===== src/rtl/galetron_loader_pkg.sv =====
// Shared types and constants for the boot-time instruction loader.
// INSTRUCTION_LOADER_CHECKSUM_EN adds the CHECK state used for the trailing checksum word.
package galetron_loader_pkg;

    localparam int IRAM_DEPTH      = 1501;
    localparam int IRAM_ADDR_WIDTH = 12;
    localparam int BYTES_PER_WORD  = 4;

    typedef enum logic [2:0] {
        ST_IDLE    = 3'd0,
        ST_COLLECT = 3'd1,
        ST_WRITE   = 3'd2,
`ifdef INSTRUCTION_LOADER_CHECKSUM_EN
        ST_CHECK   = 3'd3,
`endif
        ST_FINISH  = 3'd4
    } state_t;

endpackage


===== src/rtl/instruction_loader_byte_packer.sv =====
// Big-endian byte-to-word packer: the first accepted byte lands in bits 31:24.
// word_ready pulses combinationally with the 4th accepted byte; clear restarts the word.
module byte_packer (
    input  logic        clock,
    input  logic        reset,
    input  logic        clear,
    input  logic        take,
    input  logic [7:0]  byte_in,
    output logic [31:0] word,
    output logic        word_ready
);
    import galetron_loader_pkg::*;

    logic [1:0]  byte_cnt;
    logic [31:0] shift_reg;

    assign word       = shift_reg;
    assign word_ready = take && (byte_cnt == 2'(BYTES_PER_WORD - 1));

    always_ff @(posedge clock or negedge reset) begin
        if (!reset) begin
            byte_cnt  <= 2'd0;
            shift_reg <= 32'd0;
        end else if (clear) begin
            byte_cnt  <= 2'd0;
            shift_reg <= 32'd0;
        end else if (take) begin
            byte_cnt  <= byte_cnt + 2'd1;
            shift_reg <= {shift_reg[23:0], byte_in};
        end
    end

endmodule


===== src/rtl/instruction_loader.sv =====
// Boot loader: packs a byte stream into 32-bit words and writes them to the instruction RAM.
// INSTRUCTION_LOADER_CHECKSUM_EN: a trailing XOR checksum word is compared before done.
//
// state      | meaning
// IDLE       | waiting for start; range and zero-length checks happen here
// COLLECT    | accepting bytes of the current word
// WRITE      | one-cycle RAM write of the assembled word
// CHECK      | accepting the 4 checksum bytes (checksum build only)
// FINISH     | done pulse, error if flagged
module instruction_loader #(
    parameter int ADDR_WIDTH = 12,
    parameter int DATA_WIDTH = 32,
    parameter int IRAM_DEPTH = 1501
) (
    input  logic                  clock,
    input  logic                  reset,
    input  logic                  start,
    input  logic [ADDR_WIDTH-1:0] base_address,
    input  logic [ADDR_WIDTH-1:0] word_count,
    input  logic [7:0]            byte_in,
    input  logic                  byte_valid,
    output logic                  byte_ready,
    output logic [ADDR_WIDTH-1:0] i_ram_writing_address,
    output logic [DATA_WIDTH-1:0] i_ram_input,
    output logic                  flag_write_i_ram,
    output logic                  busy,
    output logic                  done,
    output logic                  error
);
    import galetron_loader_pkg::*;

    localparam logic [ADDR_WIDTH:0] DEPTH_LIMIT = IRAM_DEPTH[ADDR_WIDTH:0];

    state_t                state, state_nxt;
    logic [ADDR_WIDTH-1:0] addr_q, count_q, index_q;
    logic                  err_q;
    logic                  start_ok, zero_len, out_of_range;
    logic                  take, word_ready, csum_bad;
    logic [31:0]           word;

    assign start_ok     = (state == ST_IDLE) && start;
    assign zero_len     = (word_count == '0);
    // 13-bit sum so base+count cannot wrap past the limit unnoticed
    assign out_of_range = ({1'b0, base_address} + {1'b0, word_count}) > DEPTH_LIMIT;
    assign take         = byte_valid && byte_ready;

    byte_packer u_packer (
        .clock      (clock),
        .reset      (reset),
        .clear      (start_ok),
        .take       (take),
        .byte_in    (byte_in),
        .word       (word),
        .word_ready (word_ready)
    );

    assign i_ram_input           = word;
    assign i_ram_writing_address = addr_q;

    always_ff @(posedge clock or negedge reset) begin
        if (!reset) begin
            state <= ST_IDLE;
        end else begin
            state <= state_nxt;
        end
    end

    always_comb begin
        state_nxt = state;
        case (state)
            ST_IDLE: begin
                if (start) begin
                    if (zero_len || out_of_range) begin
                        state_nxt = ST_FINISH;
                    end else begin
                        state_nxt = ST_COLLECT;
                    end
                end
            end
            ST_COLLECT: begin
                if (word_ready) begin
                    state_nxt = ST_WRITE;
                end
            end
            ST_WRITE: begin
                if (index_q + 1'b1 == count_q) begin
`ifdef INSTRUCTION_LOADER_CHECKSUM_EN
                    state_nxt = ST_CHECK;
`else
                    state_nxt = ST_FINISH;
`endif
                end else begin
                    state_nxt = ST_COLLECT;
                end
            end
`ifdef INSTRUCTION_LOADER_CHECKSUM_EN
            ST_CHECK: begin
                if (word_ready) begin
                    state_nxt = ST_FINISH;
                end
            end
`endif
            ST_FINISH: state_nxt = ST_IDLE;
            default:   state_nxt = ST_IDLE;
        endcase
    end

    always_comb begin
        byte_ready       = 1'b0;
        flag_write_i_ram = 1'b0;
        busy             = 1'b0;
        done             = 1'b0;
        error            = 1'b0;
        case (state)
            ST_COLLECT: begin
                byte_ready = 1'b1;
                busy       = 1'b1;
            end
            ST_WRITE: begin
                flag_write_i_ram = 1'b1;
                busy             = 1'b1;
            end
`ifdef INSTRUCTION_LOADER_CHECKSUM_EN
            ST_CHECK: begin
                byte_ready = 1'b1;
                busy       = 1'b1;
            end
`endif
            ST_FINISH: begin
                done  = 1'b1;
                error = err_q || csum_bad;
            end
            default: ;
        endcase
    end

    // addr_q tracks base+index so the write address is a plain register
    always_ff @(posedge clock or negedge reset) begin
        if (!reset) begin
            addr_q  <= '0;
            count_q <= '0;
            index_q <= '0;
            err_q   <= 1'b0;
        end else if (start_ok) begin
            addr_q  <= base_address;
            count_q <= word_count;
            index_q <= '0;
            err_q   <= !zero_len && out_of_range;
        end else if (state == ST_WRITE) begin
            addr_q  <= addr_q + 1'b1;
            index_q <= index_q + 1'b1;
        end
    end

`ifdef INSTRUCTION_LOADER_CHECKSUM_EN
    logic [31:0] csum_q;
    logic        chk_q;

    // In FINISH the packer still holds the received checksum word
    assign csum_bad = chk_q && (word != csum_q);

    always_ff @(posedge clock or negedge reset) begin
        if (!reset) begin
            csum_q <= 32'd0;
            chk_q  <= 1'b0;
        end else if (start_ok) begin
            csum_q <= 32'd0;
            chk_q  <= 1'b0;
        end else begin
            if (state == ST_WRITE) begin
                csum_q <= csum_q ^ word;
            end
            if (state == ST_CHECK && word_ready) begin
                chk_q <= 1'b1;
            end
        end
    end
`else
    assign csum_bad = 1'b0;
`endif

endmodule

===== config.mk =====
export PLATFORM = asap7
export DESIGN_NAME = instruction_loader
export DESIGN_NICKNAME = d
export VERILOG_FILES = /design/src/rtl/galetron_loader_pkg.sv /design/src/rtl/instruction_loader_byte_packer.sv /design/src/rtl/instruction_loader.sv
export SDC_FILE = /design/constraint.sdc
export NUM_CORES = 1
export LEC_CHECK = 0
export BUFFER_PORTS_ARGS = -buffer_cell BUFx2_ASAP7_75t_R
export CAP_MARGIN = 20
export CELL_PAD_IN_SITES_DETAIL_PLACEMENT = 0
export CELL_PAD_IN_SITES_GLOBAL_PLACEMENT = 1
export CORE_MARGIN = 2
export CORE_UTILIZATION = 31
export CORNER = BC
export CTS_BUF_LIST = BUFx4_ASAP7_75t_R BUFx8_ASAP7_75t_R
export CTS_CLUSTER_SIZE = 16
export DETAILED_ROUTE_END_ITERATION = 6
export GPL_TIMING_DRIVEN = 0
export MAX_ROUTING_LAYER = M5
export PLACE_DENSITY = 0.71
export SLEW_MARGIN = 5
export SYNTH_ARGS = -nofsm -noshare
export SYNTH_HDL_FRONTEND = slang
export SYNTH_SLANG_ARGS = --single-unit

===== constraint.sdc =====
# times in ps, capacitances in fF
create_clock -name clock -period 295 [get_ports clock]
set_clock_uncertainty 15 [all_clocks]
set_input_delay 14.75 -clock clock [delete_from_list [all_inputs] [get_ports clock]]
set_output_delay 14.75 -clock clock [all_outputs]
set_load 2 [all_outputs]

==> results of run 1 <==
## cell type report
type                    instances  area [sq um]  area share
clock inverters                 7          1.04      0.0117
repair buffers                191          14.5       0.164
flip-flops and latches         74          28.1       0.318
plain buffers                  29          2.22      0.0251
clock buffers                   9         0.919      0.0104
inverters                      76          3.32      0.0377
multi-input cells             290          31.8       0.361
well taps                     106          3.09      0.0350
tie cells                      74          3.24      0.0367
## cells in the final DEF (no fill, tap or decap), types with 3 or more instances in the layout
cell type	count
BUFx2	210
OR4x1	4
MAJx2	6
AOI21x1	3
INVx3	3
XOR2x2	14
NAND2x1	8
OR2x2	9
BUFx4	9
OA211x2	7
AND3x1	18
OA21x2	15
AO221x1	4
NOR2x1	17
AND4x1	4
AO21x1	53
XNOR2x2	16
DFFASRHQNx1	74
AND2x2	14
INVx1	76
AO32x1	46
BUFx3	7
OAI21x1	10
AO22x1	5
OR5x1	4
TIEHIx1	74
OR3x1	14
## through the flow
step	cell area (sq um)	power, W	setup WS, ps
after CTS	86.9	0.00144	1.05
after global placement	77.4	0.00112	-6.96
after floorplan	68.7	0.000970	13.3
final	88.2	0.00144	9.50
after detailed placement	77.4	0.00113	-9.36
after global routing	88.2	0.00150	2.82
## per-layer routing
metal,track usage,wire length (um)
M7,-,0
M6,-,0
M5,0.0179,61
M4,0.0177,129
M3,0.122,857
M2,0.128,649
## worst paths after layout
path,cells after the start,slack (ps),end
max,10,10,state[2]
min,5,3,i_ram_writing_address[3]
max reg2reg,10,10,state[2]
min reg2reg,1,29,state[1]
max in group asynchronous,8,191,i_ram_writing_address[10]
min in group asynchronous,7,15,u_packer.word[3]
## cell families after synthesis
group	count (synthesis)	synth area share
flip-flops	74	0.429
AND/OR/NAND/NOR	102	0.147
buffers and inverters	105	0.0846
AO/OA/AOI/OAI	150	0.248
XOR/XNOR	31	0.0762
other	1	0.000668
adder cells (fa/ha/maj)	7	0.0151
## power groups by stage
stage                     registers (W)  logic, W  clock network (W)
final                          0.000484  0.000712           0.000245
after global routing           0.000491  0.000748           0.000259
after CTS                      0.000485  0.000709           0.000248
after detailed placement       0.000494  0.000635                  0
after global placement         0.000492  0.000631                  0
after floorplan                0.000483  0.000487                  0
## flip-flops by register name, summed over array words and instances, names as in the netlist
name,flops
u_packer.word,32
count_q,12
i_ram_writing_address,12
index_q,12
state,3
u_packer.byte_cnt,2
err_q,1
## what timing repair did
| action | 4_1_cts | 5_1_grt |
|---|---|---|
| pin swaps | 0 | 2 |
| setup buffers | 2 | 3 |
| gates cloned | 0 | 0 |
| hold buffers | 100 | 6 |
| endpoints found under the setup margin | 2 | 2 |
| hold endpoints to repair | 59 | 41 |
## worst register-to-register path: stages, from the launching register on
cell	delay (ps)
DFFASRHQNx1	41
BUFx3	20
OR5x2	42
OR4x2	37
OR2x6	25
NOR2x2	11
XNOR2x1	8
OA21x2	19
OAI22x1	13
AND4x1	25
AO21x2	17
==> reports/metrics.cfg, run 1 <==
[pwr]
power_switching_w=0.000575
leakagePower_nw=45.3
power_frac_seq=0.336
swShare=0.399
powerDensity_nw_per_um2=16300
pwr-share-clk=0.170
power_frac_comb=0.494
vdd_drop_max_mv=3.34
internal_power_w=0.000867

[detailed_routing]
drc=0
firstDrtPassIters=4
ant_nets=0
routed_wl_mm=1.70
drt_iter0_drc=118
via_count=5573
wire_per_inst_um=1.98
via_per_inst=6.51

[clock_tree]
cts_root_buf=BUFx4
clock-sinks=74
clkTransAtPathRegs_ps=19
cts_made_buffers=9
cts_tree=built
cts-htree-levels=3
worstSkewPairLatency_ps=49
clockBufferDepth=2
cts_resized=0

[sta]
rsz0062_at_grt=false
worst_slew_pin_slew_ps=55.3
fin_setup_tns_ps=0
max_freq_ghz=3.50
period_needed_ps=285
holdWs_ps=3.47
fin_crit_sh=0.968
setup_viol=0
slew_violations=0
finalHoldViolations=0
relSlewSlack=0.827

[layout]
n_fill_cell=1043
antenna_cells=0
layout-drive-gt1-share=0.439
nNetsFinal=782
instances_no_fill=856
finalCoreUtilization=0.426
area_growth_syn_to_layout_pct=34.7

[setup_path]
critPathMaxStageDelay_ps=41
startpoint=index_q[0]
path_buf_inv=1
worst-path-max-fanout=9
start_kind=flip-flop
end_kind=flip-flop
path_cells=BUFx3 -> OR5x2 -> OR4x2 -> OR2x6 -> NOR2x2 -> XNOR2x1 -> OA21x2 -> OAI22x1 -> AND4x1 -> AO21x2
worstPathArrival_ps=305
worst-setup-path-type=flip-flop to flip-flop
slowest_stage=OR5x2
reg2reg_from=index_q[0]
worstPathRequired_ps=315
cp_top_family=simple AND/OR/NAND/NOR gates

[floorplan]
die_h_um=18.5
dieArea_sq_um=343
initial_core_util=0.316
core_sq_um=207
dieWidth_um=18.5
rows=53
io-pin-count=85

[yosys]
ys_ff_latch=74
yosys_most_used_dff=DFFASRHQNx1
synth.most_common_cell=INVx1
netlist_instances=470
seq_area_frac_synth=0.429
yosys.area.top_type=DFFASRHQNx1
yosysUniqueCellTypes=42
synth_top_area_frac=0.429
synth_area_sq_um=65.5
synthTopCellsByCount=76 x INVx1, 74 x DFFASRHQNx1, 53 x AO21x1
synthArstFlopShare=1.00
synth.avg_cell_area_sq_um=0.139
yosys_warnings=1
synthTopCellsByArea=DFFASRHQNx1 43%, AO32x1 8.2%, AO21x1 7.1%

[placement]
io_buffers=78
hpwl_mm=1.22
place_inst=727
gp_congestion=0.586

[worst_hold_path]
hold_path.class=input pin to flip-flop
min_from=base_address[3]

[global_routing]
overflow=0
gr-usage-all-layers=0.0767
grt_pass1_wl_mm=2.62
grt_max_degree=75
first_global_vias=5143

[flow_run]
max_cap_violations=0

[outcome]
outcome=complete, no violations

No activity file was read; power rests on OpenSTA's default activity.
==> run 2, diff against run 1 <==
==> constraint.sdc (replaced) <==
# times in ps, capacitances in fF
create_clock -name clock -period 320 [get_ports clock]
set_clock_uncertainty 15 [all_clocks]
set_input_delay 16 -clock clock [delete_from_list [all_inputs] [get_ports clock]]
set_output_delay 16 -clock clock [all_outputs]
set_load 2 [all_outputs]
==> reports/metrics.cfg, run 2 (synthesis gave the netlist of run 1 again) <==
[clock_tree]
cts_resized=0
clockBufferDepth=2
postCtsHoldBufs=99
cts_root_buf=BUFx4
worstSkewPairLatency_ps=48
postCtsSetupBuffers=0
cts-htree-levels=3
cts_made_buffers=9
clock-sinks=74
clkTransAtPathRegs_ps=19
cts_tree=built

[pwr]
swShare=0.398
power_switching_w=0.000529
vdd_drop_max_mv=3.08
internal_power_w=0.000799
power_frac_seq=0.336
power.total_w=0.00133
power_frac_comb=0.494
leakagePower_nw=44.5
pwr-share-clk=0.170
powerDensity_nw_per_um2=15100

[sta]
worst_slew_pin_slew_ps=60.0
fin_crit_sh=0.947
setup_viol=0
finalHoldViolations=0
rsz0062_at_grt=false
max_freq_ghz=3.30
period_needed_ps=303
setup_slack_ps=16.9
relSlewSlack=0.813
slew_violations=0
fin_setup_tns_ps=0

[setup_path]
critPathMaxStageDelay_ps=60
path_cells=OR5x2 -> OR4x2 -> OR2x6 -> NOR2x2 -> XNOR2x1 -> OA21x2 -> OAI22x1 -> AND4x1 -> AO21x2
end_kind=flip-flop
start_kind=flip-flop
slowest_stage=DFFASRHQNx1
worstPathRequired_ps=340
worst-path-max-fanout=6
path_buf_inv=0
worst-setup-path-type=flip-flop to flip-flop
cp_top_family=simple AND/OR/NAND/NOR gates
worstPathArrival_ps=323

[detailed_routing]
routed_wl_mm=1.68
via_count=5563
drc=0
drt_iter0_drc=102
ant_nets=0
firstDrtPassIters=4
via_per_inst=6.54
wire_per_inst_um=1.98

[layout]
layout-drive-gt1-share=0.434
final_common_cell=BUFx2
design_area_sq_um=87.7
largest_register_ffs=32
antenna_cells=0
layout_common_cells=209 x BUFx2, 76 x INVx1, 74 x DFFASRHQNx1, 74 x TIEHIx1, 53 x AO21x1
area_growth_syn_to_layout_pct=33.9
nNetsFinal=776
finalCoreUtilization=0.423

[placement]
io_buffers=78
placed_cell_area_sq_um=77.4
place_ws_ps=14.4
hpwl_mm=1.22
gp_congestion=0.586

[global_routing]
gr-usage-all-layers=0.0764
grt_pass1_wl_mm=2.61
overflow=0
first_global_vias=5118
grt_max_degree=75

[outcome]
outcome=complete, no violations

[floorplan]
initial_core_util=0.316
dieArea_sq_um=343
dieWidth_um=18.5
die_h_um=18.5
rows=53
io-pin-count=85
core_sq_um=207

[flow_run]
max_cap_violations=0

[worst_hold_path]
hold_path.class=input pin to flip-flop

[run 2: power by group through the flow]
stage / Clock, W / Sequential (W) / Combinational [W]
after CTS: 0.000229 / 0.000447 / 0.000653
after floorplan: 0 / 0.000445 / 0.000449
after global routing: 0.000239 / 0.000452 / 0.000689
after global placement: 0 / 0.000453 / 0.000581
after detailed placement: 0 / 0.000455 / 0.000586
final: 0.000225 / 0.000446 / 0.000655
[run 2: final cells by class]
| class | instances | area, sq um |
|---|---|---|
| fill | 1036 | 119 |
| multi-input combinational | 290 | 31.8 |
| sequential | 74 | 28.1 |
| timing repair buffer | 185 | 14.0 |
| inverter | 76 | 3.32 |
| tie | 74 | 3.24 |
| tap | 106 | 3.09 |
| buffer | 29 | 2.22 |
| clock inverter | 7 | 1.04 |
| clock buffer | 9 | 0.919 |
[run 2: routing by layer]
metal / global-route usage / wire (um)
M2: 0.128 / 638
M3: 0.121 / 854
M4: 0.0178 / 124
M5: 0.0179 / 62
M7: - / 0
M6: - / 0
[run 2: final timing paths]
| check | from | endpoint | slack [ps] | cells past startpoint |
|---|---|---|---|---|
| min | byte_in[5] | u_packer.word[5] | 3 | 5 |
| max | index_q[2] | state[2] | 17 | 9 |
| max reg2reg | index_q[2] | state[2] | 17 | 9 |
| max in group asynchronous | reset | i_ram_writing_address[10] | 207 | 8 |
| min in group asynchronous | reset | u_packer.word[3] | 15 | 7 |
| min reg2reg | u_packer.byte_cnt[1] | state[1] | 29 | 1 |
[run 2: worst min-delay path, delay by kind of cell]
| family | cells | cell delay (ps) |
|---|---|---|
| buffers and inverters | 4 | 48 |
| AOI/OAI and AO/OA | 1 | 15 |
[run 2: per-stage QoR]
stage | hold slack (ps) | instances
2_1_floorplan | -15.9 | 543
3_3_place_gp | 17.3 | 727
3_5_place_dp | 17.5 | 727
4_1_cts | 0.0698 | 842
5_1_grt | 0.896 | 850
6_report | 2.81 | 850
